==> src/rtl/apb_master.sv <==
// APB requester: turns a valid/ready command stream into APB SETUP/ACCESS transfers
// and returns exactly one response per accepted command.
//
// state  | meaning
// IDLE   | no transfer in flight, cmd_ready high
// SETUP  | PSEL high, PENABLE low, one cycle
// ACCESS | PSEL/PENABLE high, waiting for PREADY or the wait-cycle limit
module apb_master #(
    parameter int ADDR_WIDTH = 8,
    parameter int DATA_WIDTH = 32,
    parameter int TIMEOUT    = 16
) (
    input  logic                  PCLK,
    input  logic                  PRESETn,
    input  logic                  cmd_valid,
    output logic                  cmd_ready,
    input  logic                  cmd_write,
    input  logic [ADDR_WIDTH-1:0] cmd_addr,
    input  logic [DATA_WIDTH-1:0] cmd_wdata,
    output logic                  rsp_valid,
    output logic [DATA_WIDTH-1:0] rsp_rdata,
    output logic                  rsp_timeout,
    output logic                  PSEL,
    output logic                  PENABLE,
    output logic                  PWRITE,
    output logic [ADDR_WIDTH-1:0] PADDR,
    output logic [DATA_WIDTH-1:0] PWDATA,
    input  logic [DATA_WIDTH-1:0] PRDATA,
    input  logic                  PREADY
);

    localparam logic [1:0] S_IDLE   = 2'd0;
    localparam logic [1:0] S_SETUP  = 2'd1;
    localparam logic [1:0] S_ACCESS = 2'd2;

    // Counter only has to reach TIMEOUT-1; the abort fires on that value.
    localparam int CNT_W   = (TIMEOUT > 1) ? $clog2(TIMEOUT) : 1;
    localparam int TO_LAST = (TIMEOUT > 0) ? TIMEOUT - 1 : 0;
    localparam logic [CNT_W-1:0] TO_LAST_C = CNT_W'(TO_LAST);

    logic [1:0]       state;
    logic [CNT_W-1:0] wait_cnt;

    assign cmd_ready = (state == S_IDLE);

    always_ff @(posedge PCLK or negedge PRESETn) begin
        if (!PRESETn) begin
            state       <= S_IDLE;
            wait_cnt    <= '0;
            PSEL        <= 1'b0;
            PENABLE     <= 1'b0;
            PWRITE      <= 1'b0;
            PADDR       <= '0;
            PWDATA      <= '0;
            rsp_valid   <= 1'b0;
            rsp_rdata   <= '0;
            rsp_timeout <= 1'b0;
        end else begin
            rsp_valid   <= 1'b0;
            rsp_timeout <= 1'b0;
            case (state)
                S_IDLE: begin
                    if (cmd_valid) begin
                        PADDR  <= cmd_addr;
                        PWRITE <= cmd_write;
                        PWDATA <= cmd_wdata;
                        PSEL   <= 1'b1;
                        state  <= S_SETUP;
                    end
                end
                S_SETUP: begin
                    PENABLE  <= 1'b1;
                    wait_cnt <= '0;
                    state    <= S_ACCESS;
                end
                S_ACCESS: begin
                    if (PREADY) begin
                        PSEL      <= 1'b0;
                        PENABLE   <= 1'b0;
                        rsp_valid <= 1'b1;
                        rsp_rdata <= PWRITE ? '0 : PRDATA;
                        state     <= S_IDLE;
                    end else if ((TIMEOUT != 0) && (wait_cnt == TO_LAST_C)) begin
                        PSEL        <= 1'b0;
                        PENABLE     <= 1'b0;
                        rsp_valid   <= 1'b1;
                        rsp_timeout <= 1'b1;
                        rsp_rdata   <= '0;
                        state       <= S_IDLE;
                    end else begin
                        wait_cnt <= wait_cnt + CNT_W'(1);
                    end
                end
                default: begin
                    PSEL    <= 1'b0;
                    PENABLE <= 1'b0;
                    state   <= S_IDLE;
                end
            endcase
        end
    end

endmodule

==> config.mk <==
export PLATFORM = asap7
export DESIGN_NAME = apb_master
export DESIGN_NICKNAME = d
export VERILOG_FILES = /design/src/rtl/apb_master.sv
export SDC_FILE = /design/constraint.sdc
export NUM_CORES = 1
export LEC_CHECK = 0
export BUFFER_PORTS_ARGS = -buffer_cell BUFx3_ASAP7_75t_R
export CAP_MARGIN = 10
export CORE_ASPECT_RATIO = 0.75
export CORE_UTILIZATION = 54
export CORNER = BC
export CTS_CLUSTER_SIZE = 20
export DETAILED_ROUTE_END_ITERATION = 7
export PLACE_DENSITY = 0.86
export SETUP_SLACK_MARGIN = 10.0
export SLEW_MARGIN = 10
export SYNTH_ARGS = -nofsm -noshare
export SYNTH_HDL_FRONTEND = slang
export SYNTH_SLANG_ARGS = --single-unit
==> constraint.sdc <==
# times in ps, capacitances in fF
create_clock -name PCLK -period 320 [get_ports PCLK]
set_input_delay 16 -clock PCLK [delete_from_list [all_inputs] [get_ports PCLK]]
set_output_delay 16 -clock PCLK [all_outputs]
set_load 1 [all_outputs]
# After elaboration in Yosys (flattened, before gate mapping)
# Cells that the tools add are included.
# W data, S select, Z words.
[totals]
output_inout_bits = 78
regBits = 83
input_bits = 77
wordCells = 49
[op_classes]
n_bitwise = 2
n_eq_ne = 7
mux = 20
reduce_logical = 9
n_addsub = 1
[ops]
columns = ["cell", "count"]
rows = [
  ["$mux W32", 3],
  ["$mux W1", 8],
  ["$mux W4", 2],
  ["$pmux W4 S2", 1],
  ["$reduce_and A2 Y1", 4],
  ["$mux W2", 3],
  ["$ne A2 B2 Y1 const B", 3],
  ["$pmux W1 S3", 2],
  ["$pmux W2 S3", 1],
  ["$reduce_and A3 Y1", 2],
  ["$add A4 B1 Y4 const B", 1],
  ["$eq A4 B4 Y1 const B", 1],
  ["$reduce_bool A2 Y1", 2],
  ["$ne A3 B3 Y1 const B", 1],
  ["$eq A2 B1 Y1 const B", 1],
  ["$eq A2 B2 Y1 const B", 1],
  ["$logic_not A2 Y1", 1],
  ["$not A1 Y1", 2],
]

# Logic depth before layout (Yosys ltp)
# Gate-level depths: netlist (run 1).
[depth]
ltp_word = 4
ltp_mapped = 6
depth_no_buf = 4

# Least setup slack after synthesis (run 1)
# No wires, ideal clock.
[synth_path]
path_kind = "flip-flop to flip-flop"
from = "register wait_cnt[2]"
to = "register rsp_rdata[15]"
stages_incl_launch_ff = 6
arrival_ps = 166.2
t_required_ps = 314.7
setup_time_ps = 5.3
synth_period_minus_slack_ps = 171.5
path_buffers = 1
path_slack_ps = 148.5
cell_sequence = "DFFASRHQNx1 OR4x1 AND2x2 OR3x2 BUFx6f AO22x2"
[synth_via]
elab_chain_len = 3
[synth_lines]
columns = ["element", "line", "rtl"]
rows = [
  ["from (decl)", "42", "logic [CNT_W-1:0] wait_cnt;"],
  ["from (signal assigned)", "91", "wait_cnt <= wait_cnt + CNT_W'(1);"],
  ["$eq A4 B4 Y1", "83", "end else if ((TIMEOUT != 0) && (wait_cnt == TO_LAST_C)) begin"],
  ["$reduce_bool A2 Y1 (no line)", "--", ""],
  ["$reduce_and A2 Y1 (no line)", "--", ""],
  ["to (signal assigned)", "81", "rsp_rdata <= PWRITE ? '0 : PRDATA;"],
  ["to (decl)", "21", "output logic [DATA_WIDTH-1:0] rsp_rdata,"],
]
# Every way passes these cells.
# A chain may end at the register's enable or synchronous reset.

# Worst setup path after layout (run 1)
[layout_path]
from = "register state[1]"
to = "register PADDR[2]"
[layout_via]
elab_chain_len = 2
[layout_lines]
columns = ["element", "line", "rtl"]
rows = [
  ["from (decl)", "41", "logic [1:0] state;"],
  ["from (signal assigned)", "48", "state <= S_IDLE;"],
  ["from (signal assigned)", "68", "state <= S_SETUP;"],
  ["from (signal assigned)", "74", "state <= S_ACCESS;"],
  ["$logic_not A2 Y1", "61", "case (state)"],
  ["$reduce_and A2 Y1 (no line)", "--", ""],
  ["to (signal assigned)", "64", "PADDR <= cmd_addr;"],
  ["to (decl)", "26", "output logic [ADDR_WIDTH-1:0] PADDR,"],
]
# Every way passes these cells.

==> reports/metrics.csv, run 1 <==
metric,value,unit
total_power,0.00189,W
clkTransAtPathRegs,19,ps
layout-drive-gt1-share,50.4,%
finalCritPeriodShare,70.5,%
status,"complete, but fails checks",
ant_nets,0,
place_congestion,0.551,
clk_latency,48,ps
cts_hold_buf,128,
cts_setup_buffers,0,
ys_types,21,
synth_area,51.6,µm²
synth_seq_area_share,61.0,%
wl,1.57,mm
async_flop_share,100,%
track_usage,12.5,%
setup_viol,0,
power.share.sequential,40.3,%
cts_buffers,9,
n_fill_cell,311,
hold_viol,1,
cp_max_fo,30,
postSynthCellCount,330,
cts_root_buf,BUFx4,
synth-main-ff-cell,DFFASRHQNx1,
setup_tns,0,ps
dpl_cell_area,69.3,µm²
min_path_type,in -> async,
route.detailed.drc,0,
via_per_inst,6.18,
m2_length,488,µm
clkPwrFrac,11.6,%
cts_tree,done,
drtIter0Drc,95,
htree_levels,3,
syn_area_per_cell,0.156,µm²
antennaDiodeCount,0,
hpwl,830,µm
dr.pass1.iters,4,
num_vias,4834,
maxCapViolCount,0,
clkSinkCount,83,
crit_arrival,269,ps
netSwitchingFraction,35.1,%
hold_ws,-0.103,ps
critPathKind,reg -> reg,
period_needed,226,ps
grt_remaining_overflow,0,
worst_slew_pin_slew,103,ps
p_int,0.00123,W
ys_ff_latch,83,
m3_length,789,µm
portBuffers,154,
multi_input_area,14.8,µm²
wl_m4,236,µm
core-area,94.0,µm²
final_nets,793,
grt_pass1_wl,2.22,mm
die_h,10.5,µm
dieArea,139,µm²
critPathLaunchType,register,
peakVddDrop,11.1,mV
switchingPower,0.000662,W
grt_pass1_vias,4432,
post_cts_resized,0,
syn_to_final_growth,59.0,%
finalInstanceArea,82.1,µm²
power.density,23000,nW/µm²
initial_core_util,54.9,%
ios,155,
crit_required,364,ps
seqCellArea,31.5,µm²
violations,negative hold slack,
die_w,13.3,µm
clock_path_buffers,2,
cellLeakagePower,37.7,nW
maxSlewHeadroom,67.7,%
row_count,31,
finClkSkew,3.67,ps
pwr-share-comb,48.1,%
fmax,4430,MHz
maxSlewViolCount,0,
rsz0062_at_grt,false,
ys_warn_count,1,
endpoint_kind,register,
wl_per_cell,2.00,µm
grt_start_max_net_pins,84,
## per-stage QoR
stage | worst slack (ps) | std cells | utilization (%)
final | 94.4 | 782 | 87.3
after global routing | 92.6 | 782 | 87.3
after global placement | 112 | 614 | 73.7
after detailed placement | 106 | 614 | 73.7
after CTS | 104 | 757 | 85.1
after floorplan | 149 | 412 | -
## power groups by stage
stage / clock, W / combinational, W / sequential (W)
after floorplan: 0 / 0.000519 / 0.000735
after global placement: 0 / 0.000823 / 0.000757
after detailed placement: 0 / 0.000834 / 0.000760
after CTS: 0.000219 / 0.000873 / 0.000751
after global routing: 0.000230 / 0.000944 / 0.000768
final: 0.000219 / 0.000909 / 0.000761
## registers in the layout (all words and copies together) (netlist names)
name,count
PWDATA,32
rsp_rdata,32
PADDR,8
wait_cnt,4
state,2
PENABLE,1
PSEL,1
PWRITE,1
rsp_timeout,1
rsp_valid,1
## worst max-delay path, stage by stage, from the launching register on
cell and delay, ps:
DFFASRHQNx1 71, AND3x2 69, BUFx6f 37, NOR2x1 13, AO21x1 19
## worst paths after layout
| kind | from | to | slack, ps | depth (start not counted) |
|---|---|---|---|---|
| worst max-delay path | state[1] | PADDR[2] | 94 | 4 |
| worst min-delay path | PRESETn | rsp_rdata[30] | -0.1 | 4 |
| worst max register to register | state[1] | PADDR[2] | 94 | 4 |
| worst min register to register | PENABLE | PENABLE | 41 | 1 |
| max in group asynchronous | PRESETn | rsp_rdata[25] | 275 | 4 |
| min in group PCLK | PRDATA[0] | rsp_rdata[0] | 0.8 | 4 |
## cells in the mapped netlist, types with 2 or more instances
master / instances / area share (%)
NOR2x1: 42 / 7.1
BUFx6f: 4 / 1.1
NAND2x1: 3 / 0.51
BUFx2: 9 / 1.3
DFFASRHQNx1: 83 / 61
AND2x2: 4 / 0.68
AO22x2: 29 / 8.2
BUFx3: 4 / 0.68
AO21x1: 43 / 7.3
AND3x1: 5 / 0.85
OR4x1: 4 / 0.79
OAI21x1: 3 / 0.68
AO22x1: 4 / 1.0
AO32x1: 2 / 0.45
INVx1: 85 / 7.2
## cell type report
type                    count  share of cell area, %
multi-input cells         144                   18.0
well taps                  62                   2.20
repair buffers            310                   30.8
tie cells                  83                   4.42
inverters                  85                   4.53
flip-flops and latches     83                   38.3
clock buffers              11                   1.30
clock inverters             4                  0.409
## logic make-up (layout without fill, tap and decap cells)
logic type	after synthesis	in the layout	synth area share [%]
buffers and inverters	102	410	10.3
other	1	83	0.0847
DFF	83	83	61.0
and+or+nand+nor	61	61	10.6
AOI/OAI and AO/OA	83	83	18.1
## layout by cell type (no fill, tap or decap)
master / Yosys / routed
TIEHIx1: 1 / 83
BUFx4: 0 / 9
INVx1: 85 / 85
BUFx2: 9 / 154
OR3x4: 1 / 1
AO32x1: 2 / 2
AND3x1: 5 / 4
NOR2x1: 42 / 42
NAND2x1: 3 / 3
BUFx3: 4 / 155
OR4x2: 1 / 1
INVx3: 0 / 2
AO21x1: 43 / 43
DFFASRHQNx1: 83 / 83
OAI21x1: 3 / 3
INVx4: 0 / 1
AOI21x1: 1 / 1
AND2x2: 4 / 4
BUFx6f: 4 / 2
OA21x2: 1 / 1
OR4x1: 4 / 4
BUFx16f: 0 / 1
INVx5: 0 / 1
AND3x2: 0 / 1
OR3x2: 1 / 1
AO22x1: 4 / 4
AO22x2: 29 / 29
## layer usage
| layer | track usage (%) | vias up | part of all wire (%) |
|---|---|---|---|
| M2 | 26.9 | 2555 | 31 |
| M5 | 3.12 | 0 | 3.3 |
| M6 | 0 | 0 | 0 |
| M1 | - | 1715 | - |
| M7 | 0 | - | 0 |
| M4 | 5.51 | 79 | 15 |
| M3 | 25.9 | 485 | 50 |
(Power assumes the default switching activity.)
==> run 2, diff against run 1 <==
--- a/config.mk
+++ b/config.mk
@@ -5,14 +5,15 @@
 export SDC_FILE = /design/constraint.sdc
 export NUM_CORES = 1
 export LEC_CHECK = 0
+export ABC_AREA = 1
 export BUFFER_PORTS_ARGS = -buffer_cell BUFx3_ASAP7_75t_R
 export CAP_MARGIN = 10
 export CORE_ASPECT_RATIO = 0.75
-export CORE_UTILIZATION = 54
+export CORE_UTILIZATION = 46
 export CORNER = BC
 export CTS_CLUSTER_SIZE = 20
 export DETAILED_ROUTE_END_ITERATION = 7
-export PLACE_DENSITY = 0.86
+export PLACE_DENSITY = 0.77
 export SETUP_SLACK_MARGIN = 10.0
 export SLEW_MARGIN = 10
 export SYNTH_ARGS = -nofsm -noshare
==> constraint.sdc (replaced) <==
# times in ps, capacitances in fF
create_clock -name PCLK -period 180 [get_ports PCLK]
set_input_delay 9 -clock PCLK [delete_from_list [all_inputs] [get_ports PCLK]]
set_output_delay 9 -clock PCLK [all_outputs]
set_load 1 [all_outputs]
==> run 2 against run 1 <==
  * The run now ends clean
  * Register-to-register slack got worse by 84 ps
  * Worst hold slack improved by 3.1 ps
  * Design area increased by 11%
  * Area after synthesis increased by 9.6%
  * Final cell count increased by 17%
  * Wire length decreased by 7.1%
  * Non-clock buffer count increased by 59
  * Die area increased by 24%
  * Critical path type unchanged
==> reports/metrics.csv, run 2 <==
metric,value,unit,change
cellLeakagePower,43.6,nW,+16%
dieArea,172,µm²,+24%
clkTransAtPathRegs,20,ps,about the same
maxCapViolCount,0,,unchanged
ys_top_cells_by_area,"DFFASRHQNx1, INVx1, OAI21x1",,
route.detailed.drc,0,,unchanged
ys_ff_latch,83,,unchanged
place_congestion,0.579,,+5.1%
place_ws,13.5,ps,-92.7 ps
postSynthCellCount,401,,+22%
clk_latency,48,ps,about the same
syn_area_per_cell,0.141,µm²,-9.8%
synth-main-ff-cell,DFFASRHQNx1,,
dr.pass1.iters,2,,-2
synthTopCellsByCount,"INVx1, DFFASRHQNx1, NOR2x1",,
grt_start_max_net_pins,37,,-56%
power.density,39900,nW/µm²,+73%
final_nets,918,,+16%
crit_required,214,ps,-150 ps
netSwitchingFraction,36.4,%,+1.4 points
synth_seq_area_share,55.6,%,-5.3 points
peakVddDrop,10.6,mV,-4.8%
ys_warn_count,1,,unchanged
synth_top_cell_by_area,DFFASRHQNx1,,
htree_levels,3,,unchanged
status,finished clean,,
row_count,35,,+13%
ios,155,,unchanged
power.share.sequential,38.2,%,-2.1 points
ys_types,21,,unchanged
synth_top_area_share,55.6,%,-5.3 points
num_vias,5127,,+6.1%
synthXorXnorAreaFrac,0,%,unchanged
fmax,5880,MHz,+33%
syn_to_final_growth,61.4,%,
drtIter0Drc,61,,-36%
maxSlewViolCount,0,,unchanged
hold_viol,0,,-1
setup_tns,0,ps,unchanged
rsz0062_at_grt,true,,
ant_nets,0,,unchanged
critPathKind,reg -> reg,,
synth_compound_area_share,15.3,%,-2.8 points
synth_area,56.6,µm²,+9.6%
p_int,0.00232,W,+89%
yosysMostFrequentCell,INVx1,,
finClkSkew,3.38,ps,-0.296 ps
yosys.area_share.simple,15.5,%,+4.8 points
period_needed,170,ps,-55.6 ps
clkSinkCount,83,,unchanged
maxSlewHeadroom,68.8,%,+1.1 points
worst_slew_pin_slew,99.9,ps,-3.59 ps
synth_comb_area_leader,simple AND/OR/NAND/NOR gates,,
min_path_type,in -> reg,,
final_common_cell,BUFx2,,
cp_max_fo,25,,-17%
die_h,11.6,µm,+11%
n_fill_cell,532,,+71%
cts_root_buf,BUFx4,,
m2_length,442,µm,-9.4%
wl_per_cell,1.59,µm,-21%
layout-drive-gt1-share,46.8,%,-3.6 points
core-area,120,µm²,+28%
switchingPower,0.00133,W,+100%
track_usage,9.88,%,-2.6 points
clkPwrFrac,10.8,%,-0.8 points
hpwl,927,µm,+12%
cts_buffers,9,,unchanged
crit_arrival,204,ps,-66 ps
grt_pass1_wl,2.19,mm,-1.3%
layout_setup_ws,9.98,ps,-84.4 ps
antennaDiodeCount,0,,unchanged
wl,1.46,mm,-7.1%
grt_pass1_vias,4831,,+9.0%
finalCritPeriodShare,94.5,%,+24 points
cts_tree,done,,
critPathLaunchType,register,,
total_power,0.00365,W,+93%
async_flop_share,100,%,unchanged
endpoint_kind,register,,
die_w,14.8,µm,+11%
synthAdderAreaFrac,0,%,unchanged
clock_path_buffers,2,,unchanged
initial_core_util,47.0,%,-7.9 points
portBuffers,154,,unchanged
pwr-share-comb,51.0,%,+2.9 points
grt_remaining_overflow,0,,unchanged
most-common-layout-cells,"BUFx2, BUFx3, INVx1",,
wl_m4,128,µm,-46%
top_regs,"PWDATA: 32 flops, rsp_rdata: 32 flops, PADDR: 8 flops",,
setup_viol,0,,unchanged
m3_length,779,µm,-1.3%
via_per_inst,5.60,,-9.5%
run 2: cell count changes in the layout (fill, tap and decap cells not counted), sizes merged, moves of 4 or more:
cell,previous run,this run
BUF,321,381
OAI21,3,37
INV,89,122
AO22,33,1
OR4,5,32
NOR2,42,47
NAND2,3,7
run 2: final timing paths:
kind	from	end	slack, ps	cells after the start
worst max-delay path	state[0]	rsp_rdata[0]	10	6
worst min-delay path	PRDATA[14]	rsp_rdata[14]	3	6
worst max register to register	state[0]	rsp_rdata[0]	10	6
worst min register to register	rsp_rdata[23]	rsp_rdata[23]	38	1
max in group asynchronous	PRESETn	rsp_rdata[15]	127	5
min in group asynchronous	PRESETn	state[1]	8	5
run 2: through the flow:
| stage | util, % | area [µm²] | hold slack (ps) | instances |
|---|---|---|---|---|
| finish | 75.8 | 91.3 | 3.03 | 916 |
| CTS | 72.3 | 87.1 | -20.9 | 861 |
| floorplan | - | 60.2 | -7.90 | 483 |
| detailed placement | 62.3 | 75.0 | 18.6 | 700 |
| global route | 75.8 | 91.3 | 1.30 | 916 |
| global placement | 62.3 | 75.0 | 18.4 | 700 |
run 2: layout make-up:
class                           count  area (µm²)  area share [%]
Clock buffer                       12        1.14            1.25
Clock inverter                      4       0.321           0.351
Inverter                          118        5.19            5.68
Multi-Input combinational cell    177        17.4            19.1
Sequential cell                    83        31.5            34.5
Tap cell                           70        2.04            2.23
Tie cell                           83        3.63            3.98
Timing Repair Buffer              369        30.1            33.0
run 2: what timing repair did:
action                     CTS  global route
setup endpoints to repair    0            44
resized for setup            0             2
setup buffers                0             5
hold endpoints to repair   104            32
hold buffers               145            50
run 2: power groups by stage:
stage | Sequential, W | Combinational [W] | Clock, W
3_3_place_gp | 0.00140 | 0.00157 | 0
3_5_place_dp | 0.00141 | 0.00159 | 0
6_report | 0.00139 | 0.00186 | 0.000395
4_1_cts | 0.00139 | 0.00179 | 0.000399
5_1_grt | 0.00141 | 0.00195 | 0.000418
2_1_floorplan | 0.00138 | 0.000974 | 0
run 2: cell families (layout without fill, tap and decap cells):
| logic type | after synthesis | after routing |
|---|---|---|
| buffers and inverters | 140 | 503 |
| AND/OR/NAND/NOR | 92 | 92 |
| AO/OA/AOI/OAI | 85 | 85 |
| flip-flops | 83 | 83 |
| other | 1 | 83 |
run 2: critical path, cell delays in order, from the launching register on:
cell         delay, ps
DFFASRHQNx1         52
INVx2               12
NOR2x2              15
INVx2               11
BUFx12f             16
OR4x1               33
OAI21x1              7
run 2: metal layers:
layer	vias up	track usage (%)	share of wire [%]
M2	2654	19.2	30
M1	2015	-	-
M5	0	4.21	7.3
M3	340	21.5	54
M4	118	3.40	8.8
M6	0	0	0
M7	-	0	0
